$ cat src/rtl/led_pkg.sv
// Shared definitions for the LED scheduler: mode codes, FSM states and pattern helpers.
package led_pkg;

    localparam int LED_W = 4;

    typedef enum logic [1:0] {
        MODE_OFF   = 2'd0,
        MODE_FLASH = 2'd1,
        MODE_RUN   = 2'd2,
        MODE_SOLID = 2'd3
    } mode_t;

    typedef enum logic {
        ST_IDLE = 1'b0,
        ST_RUN  = 1'b1
    } state_t;

    function automatic logic [LED_W-1:0] load_pattern(input mode_t mode);
        case (mode)
            MODE_FLASH: load_pattern = 4'b1111;
            MODE_RUN:   load_pattern = 4'b0001;
            MODE_SOLID: load_pattern = 4'b1111;
            default:    load_pattern = 4'b0000;
        endcase
    endfunction

    // Single pattern step applied on each tick; OFF and SOLID are static.
    function automatic logic [LED_W-1:0] step_pattern(input mode_t mode,
                                                      input logic [LED_W-1:0] pat);
        case (mode)
            MODE_FLASH: step_pattern = ~pat;
            MODE_RUN:   step_pattern = {pat[LED_W-2:0], pat[LED_W-1]};
            default:    step_pattern = pat;
        endcase
    endfunction

endpackage

$ cat src/rtl/led_tick_gen.sv
// Free-running divider producing a one-cycle tick every CLK_FREQ/TICK_HZ clocks.
module led_tick_gen #(
    parameter int CLK_FREQ = 50_000_000,
    parameter int TICK_HZ  = 10
) (
    input  logic sys_clk,
    input  logic rst_n,
    input  logic clr,
    output logic tick
);

    localparam int TICK_DIV = CLK_FREQ / TICK_HZ;
    localparam int CNT_W    = (TICK_DIV > 1) ? $clog2(TICK_DIV) : 1;
    localparam logic [CNT_W-1:0] LAST = CNT_W'(TICK_DIV - 1);

    logic [CNT_W-1:0] tick_cnt;

    always_ff @(posedge sys_clk or negedge rst_n) begin
        if (!rst_n) begin
            tick_cnt <= '0;
        end else if (clr || tick_cnt == LAST) begin
            tick_cnt <= '0;
        end else begin
            tick_cnt <= tick_cnt + 1'b1;
        end
    end

    assign tick = (tick_cnt == LAST);

endmodule

$ cat src/rtl/led_sched_ctrl.sv
// Fixed-priority LED bank scheduler with minimum dwell before preemption.
module led_sched_ctrl
    import led_pkg::*;
#(
    parameter int CLK_FREQ   = 50_000_000,
    parameter int TICK_HZ    = 10,
    parameter int HOLD_TICKS = 20,
    parameter int N_REQ      = 3
) (
    input  logic               sys_clk,
    input  logic               rst_n,
    input  logic [N_REQ-1:0]   req,
    input  logic [2*N_REQ-1:0] req_mode,
    output logic [LED_W-1:0]   led,
    output logic [N_REQ-1:0]   grant,
    output logic               active
);

    localparam int IDX_W   = (N_REQ > 1) ? $clog2(N_REQ) : 1;
    localparam int DWELL_W = $clog2(HOLD_TICKS + 1);
    localparam logic [DWELL_W-1:0] DWELL_MAX = DWELL_W'(HOLD_TICKS);

    state_t             state, state_nxt;
    logic [IDX_W-1:0]   owner;
    logic [IDX_W-1:0]   arb_idx;
    logic               arb_any;
    logic [IDX_W-1:0]   load_idx;
    logic               load;
    mode_t              mode_q;
    mode_t              new_mode;
    logic [DWELL_W-1:0] dwell_cnt;
    logic               dwell_done;
    logic               tick;

    // Lowest set index wins; scanning downward leaves the smallest index last.
    always_comb begin
        arb_idx = '0;
        arb_any = 1'b0;
        for (int i = N_REQ - 1; i >= 0; i--) begin
            if (req[i]) begin
                arb_idx = IDX_W'(i);
                arb_any = 1'b1;
            end
        end
    end

    assign dwell_done = (dwell_cnt == DWELL_MAX);

    always_ff @(posedge sys_clk or negedge rst_n) begin
        if (!rst_n) begin
            state <= ST_IDLE;
        end else begin
            state <= state_nxt;
        end
    end

    always_comb begin
        state_nxt = state;
        load      = 1'b0;
        load_idx  = arb_idx;
        case (state)
            ST_IDLE: begin
                if (arb_any) begin
                    state_nxt = ST_RUN;
                    load      = 1'b1;
                end
            end
            ST_RUN: begin
                if (!req[owner]) begin
                    if (arb_any) begin
                        load = 1'b1;
                    end else begin
                        state_nxt = ST_IDLE;
                    end
                end else if (arb_idx < owner && dwell_done) begin
                    load = 1'b1;
                end
            end
            default: state_nxt = ST_IDLE;
        endcase
    end

    assign new_mode = mode_t'(req_mode[{load_idx, 1'b0} +: 2]);

    // A switch in the same cycle as a tick takes precedence: reload, no step.
    always_ff @(posedge sys_clk or negedge rst_n) begin
        if (!rst_n) begin
            owner     <= '0;
            grant     <= '0;
            mode_q    <= MODE_OFF;
            led       <= '0;
            dwell_cnt <= '0;
        end else if (load) begin
            owner     <= load_idx;
            grant     <= N_REQ'(1) << load_idx;
            mode_q    <= new_mode;
            led       <= load_pattern(new_mode);
            dwell_cnt <= '0;
        end else if (state_nxt == ST_IDLE) begin
            grant     <= '0;
            led       <= '0;
            dwell_cnt <= '0;
        end else if (tick) begin
            led <= step_pattern(mode_q, led);
            if (!dwell_done) begin
                dwell_cnt <= dwell_cnt + 1'b1;
            end
        end
    end

    assign active = (state == ST_RUN);

    led_tick_gen #(
        .CLK_FREQ (CLK_FREQ),
        .TICK_HZ  (TICK_HZ)
    ) u_tick (
        .sys_clk (sys_clk),
        .rst_n   (rst_n),
        .clr     (load || state != ST_RUN),
        .tick    (tick)
    );

endmodule

$ cat config.mk
export PLATFORM = ihp-sg13g2
export DESIGN_NAME = led_sched_ctrl
export DESIGN_NICKNAME = d
export VERILOG_FILES = /design/src/rtl/led_pkg.sv /design/src/rtl/led_tick_gen.sv /design/src/rtl/led_sched_ctrl.sv
export SDC_FILE = /design/constraint.sdc
export NUM_CORES = 1
export LEC_CHECK = 0
export BUFFER_PORTS_ARGS = -buffer_cell sg13g2_buf_4
export CAP_MARGIN = 30
export CORE_ASPECT_RATIO = 0.7
export CORE_UTILIZATION = 50
export DETAILED_ROUTE_END_ITERATION = 7
export PLACE_DENSITY = 0.8
export SLEW_MARGIN = 20
export SYNTH_ARGS = -nofsm -noshare
export SYNTH_HDL_FRONTEND = slang
export SYNTH_SLANG_ARGS = --single-unit
$ cat constraint.sdc
create_clock -name sys_clk -period 2 [get_ports sys_clk]
set_input_delay 0.2 -clock sys_clk [delete_from_list [all_inputs] [get_ports sys_clk]]
set_output_delay 0.2 -clock sys_clk [all_outputs]
set_load 0.01 [all_outputs]
==> results.txt, run 1 <==
The final weighted congestion in routability-driven placement came out at 0.466. The routed length per placed instance is 23.2 microns. The count of final max-slew check failures came out at 0. In the synthesized netlist, the number of instances is 216.

The tool flagged a number of max-cap violations equal to 0. The critical path class is reg -> reg. The number of hold violations in the final report came out at 0. The routed layout has 1,501 vias. The tree is rooted in a sg13g2_buf_4. Once layout is complete, the utilization of the core stands at 0.591. The global-route usage over all layers came out at 0.0578. The total cell area at the placement stage is 0.00402 sq mm. The area of all placed cells without fillers is 0.00415 sq mm. The clock input transition at the sequential cells of the worst setup and hold paths is 0.04 ns. The arrival time of data at the critical path endpoint is 1.66 ns.

The number of buffers created by CTS is 9. The tap cell instance count is 0. The count of state elements after synthesis came out at 40.

The share of the Yosys chip area taken by registers is 0.521. The reported leakage power is 199 nW. The total half-perimeter wirelength after legalization and detailed placement is 4370 microns. The post-layout worst setup margin came out at 0.429 ns. The minimum clock period after layout is 1.57 ns. The predominant post-synthesis flop cell is sg13g2_dfrbpq_1. The total area of sequential cells is 0.00196 sq mm. The maximum vdd ir drop is 4.79 mV.

The layout net count came out at 258. The final routed wirelength across all metal layers came out at 5670 microns. The cell area that synthesis handed to floorplanning was 0.00376 sq mm. Averaged over all synthesized cells, the footprint is 17.4 sq um. The accumulated negative setup slack came out at 0 ns. Sorting the synthesized cells by how often they occur yields 40 x sg13g2_dfrbpq_1, 30 x sg13g2_nor2_1, 19 x sg13g2_nand2_1. The longest clock path from root to sink contains 2 buffers. The class of the tightest hold or removal check is in -> async. The required arrival time at the worst endpoint came out at 2.09 ns. STA classifies the critical path endpoint as a register. For this design, the slowest cell found on the critical path is sg13g2_nand3b_1.

The area of the placeable core came out at 0.00702 sq mm. The number of distinct library cells after synthesis came out at 27. The starting density of the core came out at 0.535. The post-detailed-route via-to-cell ratio is 6.13. The number of DRC markers in iteration 0 is 73. The net count of the mapped netlist is 227. The run finished with clean final reports.

The global-route wire length before repair came out at 9570 microns. The number of remaining DRC errors is 0. The most common cell in the synthesized netlist is sg13g2_dfrbpq_1. The area share of the leading cell type in the synthesized netlist is 0.521. By instance count, the cell type seen most on the critical path is sg13g2_mux2_1.

For this run, the number of Yosys warnings is 1. sg13g2_dfrbpq_1 takes more of the synthesized area than any other cell. The clock tree from TritonCTS is built. The pre-CTS setup slack is 0.356 ns. For the final database, setup skew stands at 0.00720 ns. The post-CTS setup repair buffer count is 0. Setup repair after global routing left no endpoint under its margin. The clock insertion delay at the later pin of the skew report came out at 0.22 ns. The total setup violations reported at the end of the flow came out at 0. The delay of the slowest cell on the worst path is 0.32 ns. For this design the top-level I/O count stands at 19. The max-fanout violation count is 0. The number of inserted diodes is 0.

The filler cell count is 375. Dividing total power by cell area gives a power density of 440 mW/mm^2. The number of global-route vias before repair is 1,666.

The multi-input combinational cell area came out at 0.00169 sq mm. The first-pass iteration count of the detailed router came out at 4. The number of antenna-violating nets in the routed design is 0. The fraction of final layout cells sized beyond drive strength 1 came out at 0.127. The largest net degree at the start of global routing came out at 9. The buffering stage count on the worst path with inverters included came out at 1. The vertical die dimension came out at 108 microns.

The final period utilization is 0.785. The initial antenna violation count is 0. The die covers 0.0149 sq mm. The post-cts sizing count came out at 0. The number of standard-cell rows in the floorplan is 18.

The normalized max-slew margin is 0.856. On the critical path the largest part of the delay comes from simple AND/OR/NAND/NOR gates. The number of clock sinks is 40. Hold repair after CTS inserted 0 buffers. The count of input and output buffers came out at 18. STA classifies the critical path startpoint as a register. Ranked by total cell area, the synthesized netlist is headed by sg13g2_dfrbpq_1 52%, sg13g2_nor2_1 5.8%, sg13g2_xnor2_1 5.8%.

The H-tree was split into 3 levels. Summed over all layers, the global routing overflow is 0. Traced cell by cell, the critical path runs through mux2_1 > mux2_1 > nand2_1 > o21ai_1 > nand3b_1 > buf_1 > nor2_1. The achievable clock frequency is 0.637 GHz. The highest fanout seen on the critical path came out at 8. The area growth from synthesis to layout is 10.3%. The horizontal die dimension came out at 139 microns. The slew at the pin with the worst max-slew slack is 0.362 ns.
[final cells by class]
cell class	instances	area share
flip-flops and latches	40	0.472
multi-input cells	163	0.409
repair buffers	27	0.0796
clock buffers	9	0.0315
inverters	6	0.00787
[cells in the final DEF (no fill, tap or decap), drive strengths merged]
cell type  Yosys  final
nor3           3      3
a22oi          5      5
nand3          7      7
xor2          12     12
and2          12     12
inv            6      6
nor4           4      4
a21o           6      6
a221oi         2      2
buf            7     36
mux2           4      4
nand3b         2      2
a21oi          8      8
dfrbpq        40     40
nand2b         2      2
nor2b          6      6
and3           5      5
nand4          5      5
nand2         19     19
nor2          30     30
o21ai          8      8
and4           7      7
or2            1      1
xnor2         15     15
[flip-flops by register name (all words and copies together), names as in the netlist]
name,count
active,1
dwell_cnt,5
grant,3
led,4
mode_q,2
owner,2
u_tick.tick_cnt,23
[report_power, final]
part	switching (mW)	internal [mW]
logic	0.133	0.130
registers	0.0490	1.18
clock network	0.170	0.165
[worst reg2reg max path, delay by kind of cell, from the launching register on]
kind | cells | stage delay [ns]
AO/OA/AOI/OAI | 1 | 0.28
buffers and inverters | 1 | 0.22
flip-flops | 1 | 0.21
multiplexers | 2 | 0.26
AND/OR/NAND/NOR | 3 | 0.49
[final timing paths]
path	start	to	slack (ns)	depth (start not counted)
setup / recovery	owner[1]	u_tick.tick_cnt[11]	0.43	7
hold / removal	rst_n	u_tick.tick_cnt[14]	0.19	1
setup reg to reg	owner[1]	u_tick.tick_cnt[11]	0.43	7
hold reg to reg	grant[0]	grant[0]	0.30	2
max in group asynchronous	rst_n	active	1.32	3
min in group sys_clk	req[0]	grant[0]	0.20	3
[cell families after synthesis]
logic type	synth area share
XOR/XNOR	0.104
buffers and inverters	0.0280
multiplexers	0.0193
flip-flops	0.521
AND/OR/NAND/NOR	0.246
AO/OA/AOI/OAI	0.0810
[routing by layer]
metal / wire length, microns / GRT usage / vias to the layer above / part of all wire
Metal5: 0 / 0 / - / 0
Metal4: 67 / 0 / 0 / 0.012
Metal3: 2890 / 0.103 / 13 / 0.51
Metal2: 2720 / 0.132 / 655 / 0.48
Metal1: - / - / 833 / -
[per-stage QoR]
stage,hold WS [ns],total power [mW],instances
after floorplan,0.279,1.38,216
after global placement,0.281,1.50,236
after detailed placement,0.287,1.50,236
after CTS,0.182,1.84,245
after global routing,0.166,1.91,245
final,0.188,1.83,245
Power figures use the tool's default switching activity.
==> run 2, diff against run 1 <==
Settings changed: ABC_AREA set to 1, PLACE_DENSITY 0.8 to 0.83.
Clock period 2 ns to 1.4 ns, I/O delays scaled along.
==> results.txt, run 2 <==
The total cell area at the placement stage is 0.00404 sq mm (+0.50%). The reported leakage power came out at 169 nW (-15%). The startpoint identified for the worst register-to-register timing path is u_tick.tick_cnt[0].

The internal cell power came out at 2.37 mW (+61%). The number of DRC markers in iteration 0 came out at 105 (+44%). The count of H-tree levels built during CTS is 3 (unchanged). The highest fanout seen on the critical path is 4 (-4). The accumulated negative setup slack was -1.36 ns (-1.36 ns). The utilization after layout is 0.661 (+0.0698). The starting density of the core is 0.521 (-0.0148).

The number of distinct library cells after synthesis is 20 (-26%). The reported max-cap violation count was 0 (unchanged). The initial antenna violation count is 0 (unchanged). The delay of the slowest cell on the worst path came to 0.19 ns (-0.13 ns). The worst hold slack after final layout came out at 0.0992 ns (-0.0890 ns).

The final weighted congestion in routability-driven placement is 0.458 (-1.8%). The clock insertion delay at the later pin of the skew report is 0.23 ns (about the same). The number of remaining DRC errors came to 0 (unchanged).

The run finished, with violations left. TritonCTS built the clock tree. The final routed wirelength across all metal layers came out at 6070 microns (+7.0%). Setup repair after global routing could not meet its margin everywhere. The class of the tightest hold or removal check is in -> reg.

The cell area after synthesis is 0.00354 sq mm (-5.9%). The kind of cell adding the most delay to the critical path is simple AND/OR/NAND/NOR gates. The part of the power in the clock network is 0.183 (about the same). The switching power is 0.694 mW (+97%).

The power per unit of standard cell area was 683 mW/mm^2 (+55%). The combinational fraction of design power is 0.219 (+0.075). The path with the worst hold slack has its endpoint at active. The largest total area in the synthesized netlist belongs to sg13g2_dfrbpq_1. The root buffer cell chosen for the clock tree is sg13g2_buf_4. The clock input transition at the sequential cells of the worst setup and hold paths came out at 0.05 ns (about the same). The endpoint identified for the worst register-to-register timing path is u_tick.tick_cnt[20].

The number of buffers on the longest clock path came out at 2 (unchanged). The total number of vias came out at 1,695 (+13%). The depth of the most critical reg-to-reg path is 11 (+4).

The number of instances in the synthesized netlist was 236 (+9.3%). The startpoint identified for the worst hold timing path is req[2]. The number of flip-flops in the largest register came out at 23 (unchanged). The area share of the leading cell type in the synthesized netlist is 0.554 (+0.0329). The first element of the critical path is u_tick.tick_cnt[0]. Compared with the post-synthesis result, the final layout area differs by 26.9%.

The floorplan die area is 0.0143 sq mm (-4.2%). The area of the placeable core is 0.00679 sq mm (-3.3%). The horizontal die dimension came out at 136 microns (-2.3%).

The number of inserted diodes was 0 (unchanged). The total setup violations reported at the end of the flow is 28 (+28). The post-detailed-route via-to-cell ratio came to 5.42 (-12%).

The worst hold path was traced through 2 stages. The predominant post-synthesis flop cell is sg13g2_dfrbpq_1. The part of the total power dissipated in sequential elements was 0.598 (-0.075). The number of hold violations in the final report came out at 0 (unchanged).

The count of input and output buffers came out at 18 (unchanged). The total half-perimeter wirelength after legalization and detailed placement is 4370 microns (about the same). The slowest stage of the critical path is the sg13g2_dfrbpq_2 cell. The tap cell instance count came out at 0 (unchanged). The achievable clock frequency is 0.659 GHz (+3.5%).

The largest net degree at the start of global routing was 9 (unchanged). The critical path class is reg -> reg. The slew at the pin with the worst max-slew slack is 0.224 ns (-0.138 ns). By area the synthesized netlist is led by sg13g2_dfrbpq_1 55%, sg13g2_nor2_1 8.6%, sg13g2_nor3_1 6.9%. Traced cell by cell, the critical path runs through nand2_2 > nor3_2 > nand4_1 > nor3_2 > nand4_1 > nor3_2 > nand3_1 > buf_4 > nor4_2 > nor2_1 > nor2b_1. The synthesized area divided by synthesized cell count is 15.0 sq um (-14%). The remaining global-route overflow is 0 (unchanged).

The number of antenna-violating nets in the routed design came out at 0 (unchanged). The count of state elements after synthesis is 40 (unchanged). The startpoint kind of the worst setup timing path is a register. The most common cell after layout, fill and taps aside is sg13g2_buf_1. The max-fanout violation count came to 0 (unchanged). Leaving out fill and tap cells, the most frequent cells in the layout are 41 x sg13g2_buf_1, 37 x sg13g2_dfrbpq_1, 36 x sg13g2_nor2_1, 35 x sg13g2_inv_1, 29 x sg13g2_buf_4.

The arrival time of data at the critical path endpoint came out at 1.62 ns (-0.04 ns). The overall power consumption came to 3.06 mW (+68%). The global-route wire length before repair came out at 9810 microns (+2.6%). The area of all placed cells without fillers was 0.00449 sq mm (+8.2%). The first-pass iteration count of the detailed router was 4 (unchanged). The I/O pin count is 19 (unchanged). The number of buffers created by CTS is 9 (unchanged).

The count of final max-slew check failures is 0 (unchanged). The final reports fail on setup timing. The buffering stage count on the worst path with inverters included came out at 1 (unchanged). The fraction of the yosys area taken by sequential cells came out at 0.554 (+0.0329). The maximum vdd ir drop was 6.84 mV (+43%). The number of global-route vias before repair was 1,751 (+5.1%).

Counting instances in the post-synthesis netlist gives the leading cell types as 42 x sg13g2_inv_1, 42 x sg13g2_nor2_1, 40 x sg13g2_dfrbpq_1. The routed length per placed instance came to 19.4 microns (-16%). The net count of the mapped netlist came out at 247 (+8.8%).

Ranked by flip-flop count, first place goes to u_tick.tick_cnt. The minimum clock period after layout is 1.52 ns (-0.0538 ns). The synthesis warning total came out at 1 (unchanged). The reg-to-reg setup timing slack came out at -0.12 ns (-0.55 ns). The filler cell count is 346 (-7.7%). The vertical die dimension came out at 105 microns (-2.0%). The normalized max-slew margin is 0.911 (+0.0551). The switching portion of total power came out at 0.226 (+0.0338). The final period utilization came to 1.08 (+0.298).

The fraction of final layout cells sized beyond drive strength 1 came out at 0.236 (+0.110). STA classifies the critical path endpoint as a register. The global-route usage over all layers is 0.0614 (+0.00355). The layout net count is 319 (+24%).

The required arrival time at the worst endpoint came out at 1.51 ns (-0.58 ns). In this design, the critical path's most frequently occurring cell is sg13g2_nor3_2. The worst clock skew came out at 0.00988 ns (+0.00267 ns). The number of standard-cell rows in the floorplan came to 18 (unchanged). The post-layout worst setup margin is -0.117 ns (-0.546 ns). The largest registers in the layout are u_tick.tick_cnt x23, dwell_cnt x5, led x4. The number of clock sinks is 40 (unchanged).
==> run 2: layout make-up <==
type / count / area, sq um / area share
sequential: 40 / 1970 / 0.438
multi-input combinational: 151 / 1420 / 0.317
timing repair buffer: 64 / 671 / 0.150
inverter: 42 / 249 / 0.0554
clock buffer: 16 / 181 / 0.0404
==> run 2: worst register-to-register path, delay by kind of cell, from the launching register on <==
kind                   cells  stage delay [ns]
and+or+nand+nor           10             1.10
DFF                        1             0.19
buffers and inverters      1             0.12
==> run 2: layer usage <==
metal   vias up  wire, microns  global-route usage
Metal5        -              0                   0
Metal4        0             67                   0
Metal3       10           2580               0.100
Metal2      739           3420               0.151
Metal1      946              -                   -
==> run 2: cell families (layout without fill, tap and decap cells) <==
group           after synthesis  after routing  share of synthesized area
xor+xnor                      1              1                    0.00410
compound gates               32             32                     0.0831
flops                        40             40                      0.554
simple gates                118            118                      0.288
buf+inv                      45            122                     0.0708
==> run 2: what timing repair did <==
item / in CTS / in global routing
setup buffers: 7 / 10
hold buffers: 0 / 0
pin swaps: 3 / 9
cloned: 0 / 0
setup endpoints to repair: 23 / 29
gates resized for setup: 7 / 34
==> run 2: metrics by stage <==
step	worst slack [ns]	instances
6_report	-0.117	313
4_1_cts	-0.0867	306
5_1_grt	-0.298	313
2_1_floorplan	-0.214	236
3_5_place_dp	-0.167	285
3_3_place_gp	-0.0401	285
==> run 2: power by group through the flow <==
stage	Sequential [mW]	Clock (mW)	Combinational, mW
finish	1.83	0.562	0.671
global route	1.85	0.620	0.739
CTS	1.83	0.575	0.576
detailed placement	1.85	0	0.568
global placement	1.84	0	0.558
floorplan	1.85	0	0.304
==> run 2: worst max path at each step <==
stage | end | cells past startpoint
floorplan | u_tick.tick_cnt[22] | 11
global placement | u_tick.tick_cnt[20] | 11
detailed placement | u_tick.tick_cnt[20] | 11
CTS | u_tick.tick_cnt[20] | 11
global route | u_tick.tick_cnt[20] | 11
finish | u_tick.tick_cnt[20] | 11
